$ cat config.mk
export PLATFORM = ihp-sg13g2
export DESIGN_NAME = led_pattern_controller
export DESIGN_NICKNAME = d
export VERILOG_FILES = /design/src/rtl/led_pattern_controller.sv
export SDC_FILE = /design/constraint.sdc
export NUM_CORES = 1
export LEC_CHECK = 0
export BUFFER_PORTS_ARGS = -buffer_cell sg13g2_buf_4
export CORE_ASPECT_RATIO = 1.1
export CORE_MARGIN = 24
export CORE_UTILIZATION = 50
export CTS_CLUSTER_DIAMETER = 200
export DETAILED_ROUTE_END_ITERATION = 7
export HOLD_SLACK_MARGIN = 0.05
export PLACE_DENSITY = 0.78
export SYNTH_ARGS = -nofsm -noshare
export SYNTH_HDL_FRONTEND = slang
export SYNTH_SLANG_ARGS = --single-unit
$ cat constraint.sdc
create_clock -name i_clk -period 1.7 [get_ports i_clk]
set_input_delay 0.17 -clock i_clk [delete_from_list [all_inputs] [get_ports i_clk]]
set_output_delay 0.17 -clock i_clk [all_outputs]
set_load 0.03 [all_outputs]
$ cat src/rtl/led_pattern_controller.sv
// Command-driven LED pattern sequencer (OFF / BLINK / CHASE / BURST).
// Commands are captured with a ready/valid handshake and applied on the next prescaler tick.
module led_pattern_controller #(
  parameter int NUM_LEDS    = 4,
  parameter int TICK_LIMIT  = 49_999_999,
  parameter int BURST_COUNT = 3
) (
  input  logic                i_clk,
  input  logic                i_rst_n,
  input  logic                i_cmd_valid,
  input  logic [1:0]          i_cmd_mode,
  input  logic [3:0]          i_cmd_rate,
  output logic                o_cmd_ready,
  output logic [1:0]          o_mode,
  output logic [NUM_LEDS-1:0] o_led
);

  // phase  | meaning
  // PH_ON  | burst LEDs lit
  // PH_OFF | burst LEDs dark between pulses
  // PH_GAP | dark pause after the last pulse of a burst
  typedef enum logic [1:0] {PH_ON, PH_OFF, PH_GAP} phase_t;

  localparam int PW = (TICK_LIMIT > 0) ? $clog2(TICK_LIMIT + 1) : 1;
  localparam int BW = (BURST_COUNT > 1) ? $clog2(BURST_COUNT) : 1;

  localparam logic [1:0] MODE_OFF   = 2'd0;
  localparam logic [1:0] MODE_BLINK = 2'd1;
  localparam logic [1:0] MODE_CHASE = 2'd2;
  localparam logic [1:0] MODE_BURST = 2'd3;

  logic [PW-1:0]       presc_q, presc_d;
  logic                pend_q, pend_d;
  logic [1:0]          pend_mode_q, pend_mode_d;
  logic [3:0]          pend_rate_q, pend_rate_d;
  logic [1:0]          mode_q, mode_d;
  logic [3:0]          rate_q, rate_d;
  logic [3:0]          step_cnt_q, step_cnt_d;
  logic [BW-1:0]       burst_cnt_q, burst_cnt_d;
  logic                gap_cnt_q, gap_cnt_d;
  phase_t              phase_q, phase_d;
  logic [NUM_LEDS-1:0] led_q, led_d;

  logic tick;
  logic accept;
  logic apply;
  logic burst_last;

  assign tick       = (presc_q == PW'(TICK_LIMIT));
  assign accept     = i_cmd_valid & ~pend_q;
  // pend_q only rises the cycle after acceptance, so a tick on the accept cycle never applies it
  assign apply      = tick & pend_q;
  assign burst_last = (burst_cnt_q == BW'(BURST_COUNT - 1));
  assign presc_d    = tick ? '0 : presc_q + 1'b1;

  always_comb begin
    pend_d      = pend_q;
    pend_mode_d = pend_mode_q;
    pend_rate_d = pend_rate_q;
    mode_d      = mode_q;
    rate_d      = rate_q;
    step_cnt_d  = step_cnt_q;
    burst_cnt_d = burst_cnt_q;
    gap_cnt_d   = gap_cnt_q;
    phase_d     = phase_q;
    led_d       = led_q;

    if (accept) begin
      pend_d      = 1'b1;
      pend_mode_d = i_cmd_mode;
      pend_rate_d = i_cmd_rate;
    end

    if (apply) begin
      pend_d      = 1'b0;
      mode_d      = pend_mode_q;
      rate_d      = pend_rate_q;
      step_cnt_d  = '0;
      burst_cnt_d = '0;
      gap_cnt_d   = 1'b0;
      phase_d     = PH_ON;
      unique case (pend_mode_q)
        MODE_OFF:   led_d = '0;
        MODE_BLINK: led_d = '1;
        MODE_CHASE: led_d = {{(NUM_LEDS-1){1'b0}}, 1'b1};
        default:    led_d = '1;
      endcase
    end else if (tick) begin
      if (step_cnt_q == rate_q) begin
        step_cnt_d = '0;
        unique case (mode_q)
          MODE_OFF:   led_d = led_q;
          MODE_BLINK: led_d = ~led_q;
          MODE_CHASE: led_d = {led_q[NUM_LEDS-2:0], led_q[NUM_LEDS-1]};
          default: begin
            case (phase_q)
              PH_ON: begin
                phase_d = PH_OFF;
                led_d   = '0;
              end
              PH_OFF: begin
                if (burst_last) begin
                  phase_d     = PH_GAP;
                  led_d       = '0;
                  burst_cnt_d = '0;
                end else begin
                  phase_d     = PH_ON;
                  led_d       = '1;
                  burst_cnt_d = burst_cnt_q + 1'b1;
                end
              end
              PH_GAP: begin
                if (gap_cnt_q) begin
                  phase_d   = PH_ON;
                  led_d     = '1;
                  gap_cnt_d = 1'b0;
                end else begin
                  gap_cnt_d = 1'b1;
                end
              end
              default: begin
                phase_d = PH_ON;
                led_d   = '1;
              end
            endcase
          end
        endcase
      end else begin
        step_cnt_d = step_cnt_q + 1'b1;
      end
    end
  end

  always_ff @(posedge i_clk or negedge i_rst_n) begin
    if (!i_rst_n) begin
      presc_q     <= '0;
      pend_q      <= 1'b0;
      pend_mode_q <= MODE_OFF;
      pend_rate_q <= '0;
      mode_q      <= MODE_OFF;
      rate_q      <= '0;
      step_cnt_q  <= '0;
      burst_cnt_q <= '0;
      gap_cnt_q   <= 1'b0;
      phase_q     <= PH_ON;
      led_q       <= '0;
    end else begin
      presc_q     <= presc_d;
      pend_q      <= pend_d;
      pend_mode_q <= pend_mode_d;
      pend_rate_q <= pend_rate_d;
      mode_q      <= mode_d;
      rate_q      <= rate_d;
      step_cnt_q  <= step_cnt_d;
      burst_cnt_q <= burst_cnt_d;
      gap_cnt_q   <= gap_cnt_d;
      phase_q     <= phase_d;
      led_q       <= led_d;
    end
  end

  assign o_cmd_ready = ~pend_q;
  assign o_mode      = mode_q;
  assign o_led       = led_q;

endmodule

$ cat ihp-sg13g2_excerpts/config.mk
# From ihp-sg13g2/config.mk (excerpt)
# A value set with ?= is a default, which the design's own settings replace.
export DONT_USE_CELLS += \
sg13g2_lgcp_1 \
sg13g2_sighold \
sg13g2_slgcp_1 \
sg13g2_dfrbp_2
export IO_PLACER_V ?= Metal2
export IO_PLACER_H ?= Metal3
export CORE_MARGIN ?= 17.5
export PLACE_DENSITY ?= 0.65
export MIN_ROUTING_LAYER    ?= Metal2
export MAX_ROUTING_LAYER    ?= Metal5
$ cat ihp-sg13g2_excerpts/tech.lef
# From ihp-sg13g2/lef/sg13g2_tech.lef (excerpt)
LAYER Metal1
  TYPE ROUTING ;
  DIRECTION HORIZONTAL ;
  PITCH 0.42 ;
  WIDTH 0.16 ;
END Metal1
LAYER Metal2
  TYPE ROUTING ;
  DIRECTION VERTICAL ;
  PITCH 0.48 ;
  WIDTH 0.20 ;
END Metal2
LAYER Metal3
  TYPE ROUTING ;
  DIRECTION HORIZONTAL ;
  PITCH 0.42 ;
  WIDTH 0.20 ;
END Metal3
LAYER Metal4
  TYPE ROUTING ;
  DIRECTION VERTICAL ;
  PITCH 0.48 ;
  WIDTH 0.20 ;
END Metal4
LAYER Metal5
  TYPE ROUTING ;
  DIRECTION HORIZONTAL ;
  PITCH 0.42 ;
  WIDTH 0.20 ;
END Metal5
# From ihp-sg13g2/lef/sg13g2_stdcell.lef (excerpt)
SITE CoreSite
  CLASS CORE ;
  SIZE 0.48 BY 3.78 ;
END CoreSite
$ cat ihp-sg13g2_excerpts/setRC.tcl
# From ihp-sg13g2/setRC.tcl (excerpt)
# kohm/um and pF/um, for estimates until the routed wires are extracted.
set_layer_rc -layer Metal2 -resistance 2.53519E-03 -capacitance 1.69121E-04
set_layer_rc -layer Metal3 -resistance 1.54329E-03 -capacitance 1.82832E-04
set_layer_rc -layer Metal4 -resistance 6.31424E-04 -capacitance 1.66454E-04
set_layer_rc -layer Metal5 -resistance 6.84051E-04 -capacitance 8.57431E-05
set_wire_rc -signal -resistance 2.07259E-03 -capacitance 1.73072E-04
set_wire_rc -clock -resistance 2.48603E-03 -capacitance 1.44812E-04
$ cat ihp-sg13g2_excerpts/cells.lib
/* Excerpt of the cell library that the flow read, with its values unchanged. It holds, for a
   selection of cell families, the type with the most instances after synthesis of run 1. Some cells
   of the worst setup path after synthesis of run 1 are included. Delay tables are given for some
   arcs of that path. Other cells, attributes and tables are omitted. */
/* ihp-sg13g2/lib/sg13g2_stdcell_typ_1p20V_25C.lib */
library (sg13g2_stdcell_typ_1p20V_25C) {
  delay_model : table_lookup;
  capacitive_load_unit (1,pf);
  leakage_power_unit : "1pW";
  time_unit : "1ns";
  voltage_unit : "1V";
  input_threshold_pct_fall : 50;
  input_threshold_pct_rise : 50;
  nom_temperature : 25;
  nom_voltage : 1.2;
  output_threshold_pct_fall : 50;
  output_threshold_pct_rise : 50;
  slew_lower_threshold_pct_fall : 20;
  slew_lower_threshold_pct_rise : 20;
  slew_upper_threshold_pct_fall : 80;
  slew_upper_threshold_pct_rise : 80;
  operating_conditions (sg13g2_stdcell_typ_1p20V_25C) {
    process : 1;
    temperature : 25;
    voltage : 1.2;
  }
  lu_table_template (TIMING_DELAY_7x7ds1) {
    variable_1 : input_net_transition;
    variable_2 : total_output_net_capacitance;
  }
  cell (sg13g2_buf_4) {
    area : 14.5152;
    pin (X) {
      direction : "output";
      function : "A";
      timing () {
        related_pin : "A";
        timing_sense : positive_unate;
        timing_type : combinational;
        cell_fall (TIMING_DELAY_7x7ds1) {
          index_1 ("0.0186, 0.0966, 0.174, 0.3294, 0.6408, 1.263, 2.5074");
          index_2 ("0.001, 0.0936, 0.156, 0.2592, 0.432, 0.72, 1.2");
          values ( \
            "0.0624446, 0.126646, 0.162059, 0.219971, 0.3164, 0.47678, 0.744084", \
            "0.0998451, 0.165055, 0.200625, 0.258456, 0.354944, 0.515315, 0.782426", \
            "0.124525, 0.191821, 0.227359, 0.285247, 0.381483, 0.541902, 0.809068", \
            "0.159644, 0.231784, 0.267445, 0.325087, 0.421314, 0.581694, 0.848629", \
            "0.206049, 0.287523, 0.324136, 0.381138, 0.476863, 0.636349, 0.903047", \
            "0.260422, 0.356317, 0.393672, 0.451581, 0.546171, 0.704788, 0.970741", \
            "0.316414, 0.433542, 0.476436, 0.536923, 0.632485, 0.792146, 1.05667" \
          );
        }
      }
    }
    pin (A) {
      direction : "input";
      capacitance : 0.00370215;
      rise_capacitance : 0.0038592;
      fall_capacitance : 0.00354511;
    }
  }
  cell (sg13g2_dfrbpq_1) {
    area : 48.9888;
    cell_leakage_power : 510.516;
    pin (Q) {
      direction : "output";
      function : "IQ";
    }
    pin (CLK) {
      direction : "input";
      capacitance : 0.00276968;
      rise_capacitance : 0.00296935;
      fall_capacitance : 0.00253673;
    }
    pin (D) {
      direction : "input";
      capacitance : 0.00141962;
      rise_capacitance : 0.00140953;
      fall_capacitance : 0.00142972;
    }
    pin (RESET_B) {
      direction : "input";
      capacitance : 0.00508666;
      rise_capacitance : 0.00509659;
      fall_capacitance : 0.00507838;
    }
    ff (IQ,IQN) {
      clear : "RESET_B'";
      clocked_on : "CLK";
      next_state : "D";
    }
  }
  cell (sg13g2_nand2_1) {
    area : 7.2576;
    cell_leakage_power : 81.2456;
    pin (Y) {
      direction : "output";
      function : "!(A*B)";
    }
    pin (A) {
      direction : "input";
      capacitance : 0.00288593;
      rise_capacitance : 0.00292764;
      fall_capacitance : 0.00284422;
    }
    pin (B) {
      direction : "input";
      capacitance : 0.00297812;
      rise_capacitance : 0.00309603;
      fall_capacitance : 0.0028602;
    }
  }
  cell (sg13g2_nor2_1) {
    area : 7.2576;
    cell_leakage_power : 82.9235;
    pin (Y) {
      direction : "output";
      function : "!(A+B)";
    }
    pin (A) {
      direction : "input";
      capacitance : 0.00304068;
      rise_capacitance : 0.00301218;
      fall_capacitance : 0.00306918;
    }
    pin (B) {
      direction : "input";
      capacitance : 0.00291906;
      rise_capacitance : 0.00299277;
      fall_capacitance : 0.00284534;
    }
  }
  cell (sg13g2_or2_1) {
    area : 9.072;
    pin (X) {
      direction : "output";
      function : "(A+B)";
      timing () {
        related_pin : "A";
        timing_sense : positive_unate;
        timing_type : combinational;
        cell_fall (TIMING_DELAY_7x7ds1) {
          index_1 ("0.0186, 0.0966, 0.174, 0.3294, 0.6408, 1.263, 2.5074");
          index_2 ("0.001, 0.0234, 0.039, 0.0648, 0.108, 0.18, 0.3");
          values ( \
            "0.0927283, 0.157376, 0.193404, 0.251186, 0.347438, 0.507274, 0.773598", \
            "0.122088, 0.187558, 0.223618, 0.281505, 0.377676, 0.537585, 0.803749", \
            "0.142595, 0.209748, 0.246085, 0.304107, 0.400403, 0.56034, 0.826462", \
            "0.172335, 0.242905, 0.279786, 0.338107, 0.434607, 0.594686, 0.861024", \
            "0.213307, 0.291009, 0.328787, 0.387454, 0.484162, 0.64445, 0.910705", \
            "0.26711, 0.357022, 0.396859, 0.456482, 0.553222, 0.713341, 0.979829", \
            "0.336375, 0.446058, 0.490839, 0.553883, 0.653295, 0.813734, 1.08136" \
          );
        }
      }
    }
    pin (A) {
      direction : "input";
      capacitance : 0.00246875;
      rise_capacitance : 0.0024593;
      fall_capacitance : 0.00247819;
    }
    pin (B) {
      direction : "input";
      capacitance : 0.00229712;
      rise_capacitance : 0.00234896;
      fall_capacitance : 0.00224527;
    }
  }
  cell (sg13g2_xnor2_1) {
    area : 14.5152;
    cell_leakage_power : 194.767;
    pin (Y) {
      direction : "output";
      function : "!(A^B)";
    }
    pin (A) {
      direction : "input";
      capacitance : 0.00562179;
      rise_capacitance : 0.00565498;
      fall_capacitance : 0.0055886;
    }
    pin (B) {
      direction : "input";
      capacitance : 0.00508831;
      rise_capacitance : 0.00510961;
      fall_capacitance : 0.00506701;
    }
  }
}
## Word-level counts from Yosys, hierarchy flattened

Cells that the tools add are included.

| storage, ports and cells | value |
|---|---|
| bits in registers | 52 |
| input bits | 9 |

| operators by class | value |
|---|---|
| $add $sub $neg | 3 |
| equality and inequality tests | 12 |
| muxes and demuxes | 33 |
| bitwise operators | 4 |
| reduce and logical (&&, ||, !) cells | 13 |

Operators by type and width:

| operator | count |
|---|---|
| 4-bit 2-to-1 mux | 8 |
| 26-bit by 1-bit adder with 26-bit output, second input constant | 1 |
| 26-bit == test, second input constant | 1 |
| 26-bit 2-to-1 mux | 1 |
| 2-bit 2-to-1 mux | 12 |
| 4-bit case mux with 3 select lines | 2 |
| 4-bit AND reduction | 4 |
| 2-bit nonzero test | 5 |
| 2-bit == test, second input constant | 4 |
| 1-bit 2-to-1 mux | 8 |
| 4-bit case mux with 2 select lines | 1 |
| 2-bit logical NOT | 3 |
| 2-bit case mux with 3 select lines | 1 |
| 5-bit by 3-bit inequality test with 1-bit output, second input constant | 1 |
| 4-bit by 1-bit adder with 4-bit output, second input constant | 1 |
| 2-bit by 1-bit == test with 1-bit output, second input constant | 2 |
| 4-bit == test | 1 |
| 4-bit inverter | 1 |
| 3-bit inequality test, second input constant | 1 |
| 3-bit OR reduction | 1 |
| 2-bit by 1-bit adder with 2-bit output, second input constant | 1 |
| 1-bit bitwise AND | 2 |
| 2-bit by 1-bit inequality test with 1-bit output, second input constant | 1 |
| 2-bit inequality test, second input constant | 1 |
| 1-bit inverter | 1 |

## Longest topological paths before layout

Gate-level depths: netlist of run 1.

| depth | value |
|---|---|
| word-level depth | 7 |
| depth in mapped cells | 7 |
| gate-level depth less buffers | 5 |

## Worst setup path before layout of run 1

Ideal clock, no wire load.

| timing path | value |
|---|---|
| path type | register to register |
| start | register presc_q[0] |
| end | register burst_cnt_q[1] |
| setup time | 0.127 ns |
| arrival time | 1.137 ns |
| setup slack | 0.436 ns |
| stages on the path, launching flop included | 8 |
| buffers on the path | 2 |
| period minus slack after synthesis | 1.264 ns |
| cells stage by stage | dfrbpq_1 > nand4_1 > or2_1 > buf_4 > or4_1 > buf_2 > or2_1 > o21ai_1 |

| between the ends | value |
|---|---|
| word-level cells in the longest chain between the ends | 4 |
| elaborated cells between the ends (all ways) | 8 |

RTL lines:

| element | line | RTL |
|---|---|---|
| from (decl) | 32 | `logic [PW-1:0] presc_q, presc_d;` |
| from (signal assigned) | 148 | `presc_q <= presc_d;` |
| 26-bit == test (*) | 49 | `assign tick = (presc_q == PW'(TICK_LIMIT));` |
| 1-bit bitwise AND | 52 | `assign apply = tick & pend_q;` |
| 2-bit by 1-bit inequality test with 1-bit output (no source line) or 2-bit nonzero test (tied branches) | - |  |
| 4-bit AND reduction (no source line) | - |  |
| to (signal assigned) | 155 | `burst_cnt_q <= burst_cnt_d;` |
| to (decl) | 39 | `logic [BW-1:0] burst_cnt_q, burst_cnt_d;` |

Mark *: on every way between the ends. The rest lies on a longest branch, timed or not.
A chain may end at the register's enable or synchronous reset.

## Final worst setup path of run 1

| timing path | value |
|---|---|
| start | register presc_q[20] |
| end | register burst_cnt_q[1] |

Same word-level chain as after synthesis.

## The excerpt's cells in the synthesized netlist of run 1

Cells by type:

| cell | count | area of all instances (um^2) |
|---|---|---|
| dfrbpq_1 | 52 | 2,547.4 |
| nor2_1 | 21 | 152.4 |
| xnor2_1 | 19 | 275.8 |
| nand2_1 | 16 | 116.1 |
| or2_1 | 3 | 27.2 |
| buf_4 | 1 | 14.5 |
| other types (22) | 138 | 1,518.4 |
| total | 250 | 4,651.9 |

## Cell delays on the worst setup path before layout of run 1

Ideal clock, no wire load.

| start of the path | value |
|---|---|
| path type | register to register |
| clock arrival at the launching flip-flop | 0.0000 ns |

Arcs:

| cell | timing arc | transitions | input transition (ns) | fanout | load capacitance (pF) | cell delay (ns) | arrival at the output (ns) |
|---|---|---|---|---|---|---|---|
| dfrbpq_1 | CLK -> Q | rise -> rise | 0.0000 | 5 | 0.0175 | 0.1952 | 0.1952 |
| nand4_1 | A -> Y | rise -> fall | 0.0804 | 5 | 0.0161 | 0.2023 | 0.3975 |
| or2_1 | A -> X | fall -> fall | 0.2112 | 1 | 0.0036 | 0.1574 | 0.5550 |
| buf_4 | A -> X | fall -> fall | 0.0334 | 6 | 0.0228 | 0.0847 | 0.6396 |
| or4_1 | B -> X | fall -> fall | 0.0327 | 2 | 0.0051 | 0.2019 | 0.8416 |
| buf_2 | A -> X | fall -> fall | 0.0512 | 10 | 0.0298 | 0.1152 | 0.9568 |
| or2_1 | A -> X | fall -> fall | 0.0580 | 1 | 0.0032 | 0.1138 | 1.0706 |
| o21ai_1 | A2 -> Y | fall -> rise | 0.0320 | 1 | 0.0014 | 0.0665 | 1.1370 |

| at the end point | value |
|---|---|
| arrival time | 1.1370 ns |
| data required time | 1.5735 ns |
| setup slack | 0.4365 ns |

==> run metrics, run 1 <==
PortBufs 15; post-synthesis cell area 0.00465 mm²; Top FF cell, synth dfrbpq_1; initial antenna violation count 0; reg2reg end burst_cnt_q[1]$_DFFE_PN0P_; mean area per synthesized cell 18.6 µm²; Post-CTS Hold Buffers 0; area leader, netlist dfrbpq_1; Synth Warn # 1; post-synth top area share 0.548; r2r setup slk 0.28 ns; die height 149 µm; Data arrival, critical path 1.54 ns; die width 140 µm; Setup Viol. Count Final 0; Wirelength per Cell 23.4 µm; deepest clock path buffer count 2; Post-CTS Resized 0; cells after synthesis 250; WS Path Type flop to flop; R2R depth 6; most frequent cell after synthesis dfrbpq_1; crit end category flop; relative slew slack 0.843; Hold Crit Class input port to flop; Post-Syn Nets 259; Hold Startpoint i_cmd_valid; Hold Path End pend_q$_DFFE_PN0P_; Fin. Hold Viols 0; total track usage 0.0484; FILL cells 468; Worst Setup Start Kind flop; VDD IR-drop max 3490 µV; post-synthesis sequential area ratio 0.548; Distinct cells, synth 28; clock buffer count from CTS 9; first-pass GRT wire length 11.4 mm; status completed; DPL Wire Length 5.16 mm; First-pass DRT Iterations 4; max-fanout violation count 0; clk sink count 52; die area 0.0209 mm²; number of global-route vias before repair 1893; max-cap viol count 0; ANT cells 0; Seq. cell area 0.00255 mm²; DR vias/cell 6.33; RSZ-0062 raised after global routing no; Nets 298; total negative slack 0 ns; Starting Density 0.516; IO Count 16; Multi-input gate area 0.00198 mm²; grt ovf 0; Pins Over Slew Limit 0; worst-path fanout max 6; # Post-CTS Setup Buffers 0; RR Startpoint presc_q[20]$_DFF_PN0_; DRC violations left 0; Fmax achieved 703 MHz; Routed Antenna Nets 0; Final period util 0.837; data required time of the worst path 1.81 ns; Seq cells post-synth 52; routability congestion estimate from global placement 0.456; Layout Skew 0.00752 ns; Cell Pwr Density 424 mW/mm²; Layout area overhead 9.75%; final wirelength 6.82 mm; cell row count 26; Clk Tree Root Cell buf_4; layout cell share with drive strength beyond 1 0.0962; n_taps 0; static leakage 269 nW; htree depth 3; CTS tree done; Total Power 0.00217 W; drt initial violations 129; largest net degree at the start of global routing 9; Vias 1843; worst skew pair latency 0.23 ns; Worst-Margin Slew 0.394 ns; Core Region 0.00901 mm²; hold depth 3; Period minus WS final 1.42 ns; Synth top cells by count dfrbpq_1 (52), nor2_1 (21), xnor2_1 (19); Synth area leaders dfrbpq_1 (55%), xnor2_1 (5.9%), mux2_1 (5.9%), nand4_1 (3.3%), nor2_1 (3.3%); CTS clock-pin slew for the worst setup and hold paths 0.05 ns
[registers in the layout, indices dropped and copies added (netlist names)]
register and count:
pend_rate_q 4, o_mode 2, gap_cnt_q 1, pend_mode_q 2, step_cnt_q 4, rate_q 4, burst_cnt_q 2, phase_q 2
presc_q 26, o_led 4, pend_q 1
[cells by family after synthesis]
kind of cell           Yosys count  share of synthesized area
AO/OA/AOI/OAI                   26                     0.0549
XOR/XNOR                        28                     0.0874
buffers and inverters           19                     0.0273
flip-flops                      52                      0.548
multiplexers                    15                     0.0585
AND/OR/NAND/NOR                110                      0.224
[layout by cell type (no fill, tap or decap), drive strengths merged, types with 3 or more instances in the layout]
cell	n
dfrbpq	52
buf	44
nor2	21
xnor2	19
nand2	17
inv	16
mux2	15
nand4	14
nand3	11
o21ai	11
nor3	9
nor2b	9
xor2	9
nor4	9
nand2b	7
a22oi	7
a21oi	6
and3	3
or2	3
[final cells by class]
cell class | instances | share of cell area
multi-input cells | 179 | 0.387
repair buffers | 35 | 0.0711
clock buffers | 9 | 0.0256
flip-flops and latches | 52 | 0.499
clock inverters | 4 | 0.00426
inverters | 12 | 0.0128
[report_power, final]
| part | switching (W) | internal, W |
|---|---|---|
| logic | 0.0000240 | 0.0000213 |
| registers | 0.00000620 | 0.00165 |
| clock network | 0.000260 | 0.000202 |
[worst max path at each step]
stage,start,end,depth (start not counted)
after global placement,presc_q[19]$_DFF_PN0_,burst_cnt_q[1]$_DFFE_PN0P_,6
after global routing,presc_q[0]$_DFF_PN0_,presc_q[15]$_DFF_PN0_,6
after detailed placement,presc_q[20]$_DFF_PN0_,burst_cnt_q[1]$_DFFE_PN0P_,6
final,presc_q[20]$_DFF_PN0_,burst_cnt_q[1]$_DFFE_PN0P_,6
after floorplan,presc_q[0]$_DFF_PN0_,burst_cnt_q[1]$_DFFE_PN0P_,7
after CTS,presc_q[20]$_DFF_PN0_,burst_cnt_q[1]$_DFFE_PN0P_,6
[stage by stage]
| step | util | instances | instance area, µm² | worst slack, ns | hold WS [ns] |
|---|---|---|---|---|---|
| 6_report | 0.567 | 291 | 5110 | 0.278 | 0.105 |
| 4_1_cts | 0.567 | 291 | 5110 | 0.268 | 0.103 |
| 2_1_floorplan | - | 250 | 4650 | 0.436 | 0.260 |
| 3_3_place_gp | 0.550 | 278 | 4950 | 0.340 | 0.271 |
| 3_5_place_dp | 0.550 | 278 | 4950 | 0.277 | 0.278 |
| 5_1_grt | 0.567 | 291 | 5110 | 0.118 | 0.0949 |
[routing by layer]
| metal | wire length, µm | global-route usage | up-vias |
|---|---|---|---|
| Metal2 | 3780 | 0.127 | 818 |
| Metal4 | 131 | 0 | 0 |
| Metal5 | 0 | 0 | - |
| Metal3 | 2910 | 0.0731 | 31 |
| Metal1 | - | - | 994 |
[worst max-delay path, cell delays in order (launching register included)]
cell and delay [ns]:
dfrbpq_1 0.22, and3_1 0.16, nand3_1 0.24, or4_1 0.34
buf_1 0.15, or2_1 0.13, o21ai_1 0.07
Note: power is estimated with default switching activity, not from simulation.
==> run 2: changes to the inputs <==
PLACE_DENSITY = 0.81   (was 0.78)
clock period = 1.15 ns   (was 1.7 ns; I/O delays follow)
==> run 2 against run 1 <==
Net effect: the run now ends with setup timing unresolved; clock power increased by 56%; non-clock buffer count increased by 64; via count increased by 16%; worst setup slack got worse by 0.33 ns; routed wire length increased by 16%; final cell count increased by 23%; die area unchanged; critical path depth increased by 1; global-route usage increased by 0.58 points; largest cell class unchanged.
==> run metrics, run 2 (synthesis results as in run 1) <==
VDD IR-drop max 4690 µV (was 3490 µV); die area 0.0209 mm² (unchanged); worst skew pair latency 0.23 ns (about the same); Core Region 0.00901 mm² (unchanged); WS Path Type flop to flop (unchanged); relative slew slack 0.851 (was 0.843); Setup Viol. Count Final 13 (was 0); RSZ-0062 raised after global routing yes (was no); top routing layer in use Metal4 (unchanged); DPL Wire Length 5.59 mm (was 5.16 mm); deepest clock path buffer count 2 (unchanged); FILL cells 415 (was 468); die width 140 µm (unchanged); crit end category flop (unchanged); Period minus WS final 1.20 ns (was 1.42 ns); final core occ 0.648 (was 0.567); total negative slack -0.314 ns (was 0 ns); status finished with violations (was completed); initial antenna violation count 0 (unchanged); Starting Density 0.516 (unchanged); CP Buf/Inv Count 2 (was 1); total track usage 0.0542 (was 0.0484); R2R depth 7 (was 6); Clk Tree Root Cell buf_4 (unchanged); Worst-Margin Slew 0.373 ns (was 0.394 ns); hold depth 3 (unchanged); first-pass GRT wire length 12.8 mm (was 11.4 mm); Vias 2132 (was 1843); Most flops, register presc_q (unchanged); Worst path slowest cell or4_1 (unchanged); Layout Skew 0.00911 ns (was 0.00752 ns); Cell Pwr Density 557 mW/mm² (was 424 mW/mm²); Pins Over Slew Limit 0 (unchanged); final wirelength 7.92 mm (was 6.82 mm); Worst Setup Start Kind flop (unchanged); DR vias/cell 5.96 (was 6.33); IO Count 16 (unchanged); worst path cell trace nand4_1 -> buf_4 -> or4_1 -> buf_2 -> nor4_2 -> xnor2_1 -> nor2_1 (was and3_1 -> nand3_1 -> or4_1 -> buf_1 -> or2_1 -> o21ai_1); WL Metal3 2.79 mm (was 2.91 mm); max FFs per register 26 (unchanged); worst-path fanout max 4 (was 6); Fmax achieved 830 MHz (was 703 MHz); Metal4 wire length 327 µm (was 131 µm); clk sink count 52 (unchanged); Fin. Hold Viols 0 (unchanged); violated checks setup timing; most common cell after layout, fill and taps aside buf_1 (was dfrbpq_1); Top delay family on crit path simple AND/OR/NAND/NOR gates (unchanged); layout cell share with drive strength beyond 1 0.209 (was 0.0962); Nets 362 (was 298); CTS tree done (unchanged); die height 149 µm (unchanged); Final period util 1.05 (was 0.837); max-fanout violation count 0 (unchanged); Hold Crit Class input port to flop (unchanged); First-pass DRT Iterations 4 (unchanged); largest net degree at the start of global routing 9 (unchanged); Wirelength per Cell 22.1 µm (was 23.4 µm); CP peak stage delay 0.25 ns (was 0.34 ns); cell row count 26 (unchanged); Data arrival, critical path 1.32 ns (was 1.54 ns); max-cap viol count 0 (unchanged); wire length on Metal2 4.80 mm (was 3.78 mm); htree depth 3 (unchanged); Final WS setup -0.0547 ns (was 0.278 ns); number of global-route vias before repair 2142 (was 1893); data required time of the worst path 1.26 ns (was 1.81 ns); PortBufs 15 (unchanged); Crit. path cell count 7 (was 6); CTS clock-pin slew for the worst setup and hold paths 0.05 ns (about the same); ANT cells 0 (unchanged); drt initial violations 197 (was 129); grt ovf 0 (unchanged); static leakage 237 nW (was 269 nW); Routed Antenna Nets 0 (unchanged); routability congestion estimate from global placement 0.453 (was 0.456); commonest non-fill, non-tap cells in the layout buf_1 (61), dfrbpq_1 (43), buf_4 (29) (was dfrbpq_1 (52), buf_4 (24), nor2_1 (21)); Layout area overhead 25.6% (was 9.75%); n_taps 0 (unchanged); DRC violations left 0 (unchanged); clock buffer count from CTS 9 (unchanged)
==> run 2: cell types whose count changed in the layout (fill, tap and decap cells not counted), moves of 9 or more <==
cell,before,now
buf_1,20,61
buf_2,0,15
dfrbpq_1,52,43
dfrbpq_2,0,9
==> run 2: cell type report <==
| type | instances | area [µm²] | area share |
|---|---|---|---|
| clock inverter | 4 | 21.8 | 0.00373 |
| inverter | 12 | 65.3 | 0.0112 |
| multi-input combinational | 179 | 2080 | 0.356 |
| timing repair buffer | 99 | 960 | 0.164 |
| sequential | 52 | 2560 | 0.439 |
| clock buffer | 12 | 152 | 0.0261 |
==> run 2: stage by stage <==
step                area, µm²  instances  setup WS (ns)  power (W)  hold WS, ns
floorplan                4700        250        -0.0825    0.00251        0.211
global placement         5420        331        -0.0123    0.00256        0.279
CTS                      5700        351        -0.0458    0.00326       0.0536
detailed placement       5420        331        -0.0749    0.00256        0.298
finish                   5840        358        -0.0547    0.00325       0.0613
global route             5840        358         -0.117    0.00336       0.0530
==> run 2: worst min-delay path, delay by kind of cell <==
family / cells / cell delay [ns]
AOI/OAI and AO/OA: 1 / 0.04
buffers and inverters: 1 / 0.06
and+or+nand+nor: 1 / 0.05
==> run 2: final timing paths <==
check                                             end                 start  slack, ns
max                             presc_q[21]$_DFF_PN0_  presc_q[3]$_DFF_PN0_      -0.05
min                                pend_q$_DFFE_PN0P_           i_cmd_valid       0.06
max reg2reg                     presc_q[21]$_DFF_PN0_  presc_q[3]$_DFF_PN0_      -0.05
min reg2reg                      presc_q[8]$_DFF_PN0_  presc_q[8]$_DFF_PN0_       0.31
max in group asynchronous        presc_q[1]$_DFF_PN0_               i_rst_n       0.67
min in group asynchronous  pend_rate_q[2]$_DFFE_PN0P_               i_rst_n       0.09
==> run 2: layer usage <==
metal | vias to the layer above | global-route usage
Metal5 | - | 0
Metal3 | 62 | 0.0704
Metal4 | 0 | 0.000677
Metal2 | 940 | 0.157
Metal1 | 1130 | -
==> run 2: power by group <==
group          switching, W  internal, W
Combinational     0.0000385    0.0000399
Sequential       0.00000885      0.00245
Clock              0.000391     0.000328
==> run 2: timing repair <==
| item | 4_1_cts | 5_1_grt |
|---|---|---|
| hold endpoints to repair | 1 | 3 |
| setup buffers | 3 | 4 |
| hold buffers | 1 | 3 |
| resized for setup | 12 | 18 |
| pin swaps | 12 | 12 |
| endpoints found under the setup margin | 31 | 35 |
